File: src/rtl/bit_counter_ext.sv
// Parametrised LED counter: prescaled up/down/bounce/hold counting with load,
// wrap-or-saturate limits, a terminal-count pulse and a selectable LED slice.
module bit_counter_ext #(
   parameter int WIDTH    = 32,
   parameter int LED_W    = 8,
   parameter int SEL_W    = 2,
   parameter int PRESCALE = 1,
   parameter bit SATURATE = 1'b0
) (
   input  logic             clk,
   input  logic             rst,
   input  logic             en,
   input  logic [1:0]       mode,
   input  logic             load,
   input  logic [WIDTH-1:0] load_val,
   input  logic [SEL_W-1:0] sel,
   output logic [WIDTH-1:0] q,
   output logic             dir,
   output logic             tc,
   output logic [LED_W-1:0] led
);

   localparam int SLICES = WIDTH / LED_W;
   localparam int PS_W   = (PRESCALE > 1) ? $clog2(PRESCALE) : 1;
   localparam logic [PS_W-1:0]  PS_LAST = PS_W'(PRESCALE - 1);
   localparam logic [WIDTH-1:0] MAX     = {WIDTH{1'b1}};
   localparam logic [WIDTH-1:0] ZERO    = '0;

   localparam logic [1:0] MODE_UP     = 2'b00;
   localparam logic [1:0] MODE_DOWN   = 2'b01;
   localparam logic [1:0] MODE_BOUNCE = 2'b10;
   localparam logic [1:0] MODE_HOLD   = 2'b11;

   logic [PS_W-1:0] ps;

   always_ff @(posedge clk or posedge rst) begin
      if (rst) begin
         q   <= '0;
         dir <= 1'b0;
         tc  <= 1'b0;
         ps  <= '0;
      end else if (load) begin
         q   <= load_val;
         ps  <= '0;
         dir <= 1'b0;
         tc  <= 1'b0;
      end else if (!en || mode == MODE_HOLD) begin
         tc <= 1'b0;
      end else begin
         tc <= 1'b0;
         if (ps != PS_LAST) begin
            ps <= ps + 1'b1;
         end else begin
            ps <= '0;
            case (mode)
               MODE_UP: begin
                  if (q == MAX) begin
                     tc <= 1'b1;
                     q  <= SATURATE ? MAX : ZERO;
                  end else begin
                     q <= q + 1'b1;
                  end
               end
               MODE_DOWN: begin
                  if (q == ZERO) begin
                     tc <= 1'b1;
                     q  <= SATURATE ? ZERO : MAX;
                  end else begin
                     q <= q - 1'b1;
                  end
               end
               MODE_BOUNCE: begin
                  // Turnarounds move one step away from the limit on the same edge.
                  if (!dir) begin
                     if (q == MAX) begin
                        dir <= 1'b1;
                        q   <= MAX - 1'b1;
                        tc  <= 1'b1;
                     end else begin
                        q <= q + 1'b1;
                     end
                  end else begin
                     if (q == ZERO) begin
                        dir <= 1'b0;
                        q   <= ZERO + 1'b1;
                        tc  <= 1'b1;
                     end else begin
                        q <= q - 1'b1;
                     end
                  end
               end
               default: begin
                  q <= q;
               end
            endcase
         end
      end
   end

   // Slices beyond the counter width read as zero.
   always_comb begin
      led = '0;
      for (int i = 0; i < SLICES; i++) begin
         if (int'(sel) == i) begin
            led = q[i*LED_W +: LED_W];
         end
      end
   end

endmodule

File: config.mk
export PLATFORM = asap7
export DESIGN_NAME = bit_counter_ext
export DESIGN_NICKNAME = d
export VERILOG_FILES = /design/src/rtl/bit_counter_ext.sv
export SDC_FILE = /design/constraint.sdc
export NUM_CORES = 1
export LEC_CHECK = 0
export BUFFER_PORTS_ARGS = -buffer_cell BUFx3_ASAP7_75t_R
export CELL_PAD_IN_SITES_DETAIL_PLACEMENT = 1
export CELL_PAD_IN_SITES_GLOBAL_PLACEMENT = 1
export CORE_ASPECT_RATIO = 1.4
export CORE_MARGIN = 2
export CORE_UTILIZATION = 35
export CORNER = WC
export CTS_CLUSTER_SIZE = 14
export DETAILED_ROUTE_END_ITERATION = 6
export PLACE_DENSITY_LB_ADDON = 0.12
export RECOVER_POWER = 100
export SKIP_CTS_REPAIR_TIMING = 1
export SLEW_MARGIN = 10
export SYNTH_ARGS = -nofsm -noshare
export SYNTH_HDL_FRONTEND = slang
export SYNTH_SLANG_ARGS = --single-unit
export TNS_END_PERCENT = 20
File: constraint.sdc
# times in ps, capacitances in fF
create_clock -name clk -period 960 [get_ports clk]
set_input_delay 96 -clock clk [delete_from_list [all_inputs] [get_ports clk]]
set_output_delay 96 -clock clk [all_outputs]
set_load 1 [all_outputs]
==> flow_summary.ini, run 1 <==
[run_status]
status = complete, but fails checks
violations = max-slew violations

[sta]
fin_setup_tns_ps = 0
setup_violations = 0
holdWs_ps = 38.7
fin_crit_ps = 769
rsz0062_at_grt = false
clock.fmax_ghz = 1.30
slew_violations = 35
period_share = 0.801
fin_skew_ps = 5.35
finalHoldViolations = 0
slew_headroom = -0.526
worst_pin_slew_ps = 488

[critical_path]
end_kind = register
critPathLaunchType = register
cp.required_ps = 1014
timing.reg2reg.setup_slack_ps = 191
reg2reg_depth = 7
worstPathArrival_ps = 824
critPathMaxFanout = 16
critPathKind = reg -> reg

[die]
core_um2 = 164
dieArea_um2 = 289
die_x_um = 15.0
pin_count = 82
std_cell_rows = 56
start_util = 0.359
die_y_um = 19.3

[hold_path]
hold_class = in -> reg
hold_depth = 3

[global_routing]
grt_pass1_wl_um = 2870
grt_usage = 0.0789
grt_pass1_vias = 4820
grt-ovfl-total = 0
grt_max_degree = 35

[power]
switching_share = 0.405
switching_power_uw = 52.3
irDropWorstVdd_uv = 621
power.density_mw_per_mm2 = 1940
power_frac_clock = 0.162
p_int_uw = 76.2
p_comb_frac = 0.482
pwr-share-seq = 0.356
p_leak_uw = 0.623

[synthesis]
ys_warn_count = 1
netlist_area_um2 = 58.8
synth_seq_cells = 34
synth_compound_area_frac = 0.309
synth_simple_gate_area_frac = 0.257
avgSynthCellArea_um2 = 0.117
synthDistinctLibCells = 34
synth_fa_ha_area_frac = 0
syn_inst = 503
seq_area_frac_synth = 0.219
synth-xor-area-share = 0.0996
synth_comb_area_leader = compound AO/OA/AOI/OAI gates

[clock_network]
clk_path_buf_depth = 2
cts.sink_count = 34
cts_tree = built
htreeDepth = 2
root_buffer = BUFx4
cts-buffers-inserted = 5
insertion_delay_ps = 82
path_clk_slew_ps = 35

[route]
drt-initial-drc-count = 151
ant_nets = 0
drt_first_pass_iters = 4
wl_m4_um = 148
dr_wl_m3_um = 1030
wl_per_cell_um = 2.88
finalWirelength_um = 1960
drcViolationCount = 0
topRoutingLayerUsed = M5
via_per_inst = 7.62
m2_length_um = 714
vias = 5181

[finish]
nets = 608
drive_above_1_share = 0.384
syn_to_final_growth_pct = 12.9
antennaDiodeCount = 0

[place]
port_buffers = 81
dpl.hpwl_um = 1510
place_congestion = 0.583

[job]
maxCapViolCount = 0
layout make-up:
| cell class | count | area, um^2 |
|---|---|---|
| Clock buffer | 7 | 0.656 |
| Fill cell | 1121 | 97.7 |
| Inverter | 50 | 2.20 |
| Multi-Input combinational cell | 358 | 39.2 |
| Sequential cell | 34 | 12.9 |
| Tap cell | 112 | 3.27 |
| Tie cell | 34 | 1.49 |
| Timing Repair Buffer | 85 | 6.75 |
registers in the layout, indices dropped and copies added (netlist names):
| register | count |
|---|---|
| dir | 1 |
| q | 32 |
| tc | 1 |
cells in the mapped netlist, drive strengths merged:
| cell | number | area [um^2] |
|---|---|---|
| BUF | 60 | 4.52 |
| AO21 | 51 | 4.48 |
| INV | 50 | 2.19 |
| XNOR2 | 35 | 5.70 |
| DFFASRHQN | 34 | 12.9 |
| NAND2 | 26 | 2.27 |
| OA211 | 25 | 2.92 |
| OR3 | 25 | 2.19 |
| AND2 | 23 | 2.01 |
| AO221 | 22 | 3.21 |
| OA21 | 22 | 2.25 |
| AND3 | 21 | 1.84 |
| AND4 | 17 | 1.74 |
| NOR2 | 15 | 1.31 |
| AO32 | 14 | 1.63 |
| OR2 | 14 | 1.22 |
| OR4 | 8 | 0.816 |
| OAI21 | 7 | 0.816 |
| AND5 | 6 | 0.875 |
| OR5 | 6 | 0.700 |
| OA22 | 5 | 0.729 |
| OAI22 | 4 | 0.583 |
| AOI21 | 3 | 0.350 |
| OA222 | 3 | 0.525 |
| AO22 | 2 | 0.262 |
| AO31 | 2 | 0.467 |
| NOR3 | 1 | 0.160 |
| TIEHI | 1 | 0.0437 |
| XOR2 | 1 | 0.160 |
per-stage QoR:
step                      instances  setup WS (ps)  cell area (um^2)  power [uW]  utilization
after floorplan                 536            340              60.3        96.0            -
after global placement          673            259              66.4         111        0.405
after detailed placement        673            251              66.4         112        0.405
after CTS                       680            249              67.1         133        0.409
after global routing            680            171              66.4         135        0.405
final                           680            191              66.4         129        0.405
kinds of logic (layout without fill, tap and decap cells):
group                  after synthesis  count (layout)
buffers and inverters              110             142
flip-flops                          34              34
AND/OR/NAND/NOR                    162             162
other                                1              34
XOR/XNOR                            36              36
AO/OA/AOI/OAI                      160             160
worst max-delay path: stages (launching register included):
cell and delay, ps:
DFFASRHQNx1 155, OR5x1 115, OR5x1 110, NOR3x1 68, AO21x1 126, OR2x2 80
AO21x1 31, OA222x2 47
worst paths after layout:
check / from / to
max: q[11] / q[30]
min: load_val[2] / q[2]
max reg2reg: q[11] / q[30]
min reg2reg: q[28] / q[28]
max in group asynchronous: rst / q[16]
min in group asynchronous: rst / q[13]
power groups by stage:
stage               Sequential (uW)  Combinational (uW)  Clock, uW
floorplan                      36.9                59.1          0
global placement               46.2                64.7          0
detailed placement             46.4                65.1          0
CTS                            45.7                65.3       21.6
global route                   46.8                65.7       22.1
finish                         45.9                62.3       20.9
placed cells by master, fill, tap and decap left out, types with 4 or more instances in the layout:
cell type	Yosys	layout
OR2x2	14	14
AND4x1	17	17
AO21x1	50	51
INVx1	50	49
NOR2x1	15	15
OAI22x1	4	4
XNOR2x1	6	6
DFFASRHQNx1	34	34
BUFx4	0	5
BUFx3	5	38
OR5x1	6	6
OA22x2	5	5
AND2x2	23	23
AND3x1	21	21
TIEHIx1	1	34
OR3x1	25	25
OR4x1	8	8
OA21x2	22	22
OAI21x1	7	7
OA211x2	25	25
AND5x1	5	5
NAND2x1	26	26
BUFx2	54	49
XNOR2x2	29	29
AO32x1	14	14
AO221x1	22	22
layer usage:
metal,GRT usage,vias to the layer above
M1,-,1899
M2,0.156,2978
M3,0.177,257
M4,0.0261,47
M5,0.0208,0
M6,0,0
M7,0,-
Power figures use the tool's default switching activity.
==> run 2: changes to the inputs <==
==> constraint.sdc (replaced) <==
# times in ps, capacitances in fF
create_clock -name clk -period 750 [get_ports clk]
set_input_delay 75 -clock clk [delete_from_list [all_inputs] [get_ports clk]]
set_output_delay 75 -clock clk [all_outputs]
set_load 1 [all_outputs]
==> flow_summary.ini, run 2 (synthesized netlist as in run 1, its figures left out) <==
[route]
vias = 5327
via_per_inst = 7.66
drcViolationCount = 0
finalWirelength_um = 2020
wl_per_cell_um = 2.90
drt-initial-drc-count = 135
drt_first_pass_iters = 4
ant_nets = 0

[power]
power.density_mw_per_mm2 = 2490
p_leak_uw = 0.639
irDropWorstVdd_uv = 955

[sta]
finalHoldViolations = 0
setup_violations = 0
period_share = 0.894
clock.fmax_ghz = 1.49
fin_setup_tns_ps = 0
worst_slack_ps = 79.5
fin_crit_ps = 671
slew_violations = 35
worst_pin_slew_ps = 487
rsz0062_at_grt = false
fin_skew_ps = 5.59
slew_headroom = -0.522

[place]
dpl_worst_slack_ps = 139
dpl.hpwl_um = 1560
place_congestion = 0.602
port_buffers = 81
placed_cells = 688

[clock_network]
cts-buffers-inserted = 5
cts_tree = built
cts.sink_count = 34
path_clk_slew_ps = 35
root_buffer = BUFx4
insertion_delay_ps = 82
clk_path_buf_depth = 2
htreeDepth = 2

[run_status]
status = complete, but fails checks
violations = max-slew violations

[global_routing]
grt_max_degree = 35
grt_pass1_vias = 4964
grt_usage = 0.0814
grt-ovfl-total = 0
grt_pass1_wl_um = 2960

[finish]
top_register = q
drive_above_1_share = 0.398
reg_top3 = q x32, dir x1, tc x1
antennaDiodeCount = 0
stdcell_count = 695
largest_reg_flops = 32
final_common_cell = BUFx2
final_cell_mix = BUFx2 (64), AO21x1 (51), INVx1 (49)
syn_to_final_growth_pct = 14.5
nets = 623

[critical_path]
critPathKind = reg -> reg
critPathMaxFanout = 23
timing.rr.end = q[7]
r2r_start = q[1]
cpMostUsedCell = AND5x1
worstPathCellList = AND5x1, AND5x1, AO31x2, NAND2x1, BUFx2, AO221x1, OA211x2, AO21x1
reg2reg_depth = 8
critPathLaunchType = register
cp.required_ps = 828
worstPathArrival_ps = 749
slowest_delay_ps = 131
end_kind = register
cpMaxStageDelayCell = DFFASRHQNx1
timing.reg2reg.setup_slack_ps = 79

[hold_path]
hold_start = load_val[28]
min_to = q[28]
hold_class = in -> reg
hold_depth = 3

[die]
core_um2 = 164
dieArea_um2 = 289
std_cell_rows = 56
die_y_um = 19.3
die_x_um = 15.0
pin_count = 82
start_util = 0.359

[job]
maxCapViolCount = 0
run 2: cell count changes in the layout (fill, tap and decap cells not counted):
cell | previous run | this run
BUFx2 | 49 | 64
AND5x1 | 5 | 6
AND5x2 | 1 | 0
run 2: layer usage:
metal / wire (um) / track usage / up-vias
M7: 0 / 0 / -
M6: 0 / 0 / 0
M5: 61 / 0.0193 / 0
M4: 183 / 0.0278 / 50
M3: 1050 / 0.180 / 292
M2: 721 / 0.165 / 3057
M1: - / - / 1928
run 2: report_power, final:
part | internal (uW) | switching (uW) | leakage (uW) | total (uW)
Sequential | 42.4 | 10.2 | 0.0830 | 52.7
Clock | 11.5 | 15.4 | 0.0101 | 26.9
Combinational | 45.2 | 42.6 | 0.546 | 88.4
run 2: worst max path at each step:
stage / from / end / slack [ps]
after detailed placement: q[6] / q[30] / 139
after CTS: q[16] / q[7] / 137
after global routing: q[1] / q[7] / 62
final: q[1] / q[7] / 79
after floorplan: q[15] / q[29] / 130
after global placement: q[11] / q[30] / 143
run 2: layout make-up:
class / count / area [um^2]
sequential: 34 / 12.9
fill: 1139 / 96.8
timing repair buffer: 100 / 7.84
tie: 34 / 1.49
clock buffer: 7 / 0.656
inverter: 50 / 2.20
tap: 112 / 3.27
multi-input combinational: 358 / 39.0
run 2: worst max-delay path, delay by kind of cell, from the launching register on:
kind	cells	cell delay [ps]
simple gates	3	246
compound gates	4	195
buf+inv	1	88
flops	1	131
run 2: through the flow:
step | total power (uW) | area (um^2) | hold slack (ps) | utilization
3_3_place_gp | 145 | 67.6 | 112 | 0.412
4_1_cts | 172 | 68.3 | 19.5 | 0.416
3_5_place_dp | 145 | 67.6 | 114 | 0.412
5_1_grt | 174 | 67.4 | 18.7 | 0.410
6_report | 168 | 67.4 | 20.5 | 0.410
2_1_floorplan | 123 | 60.3 | 85.0 | -
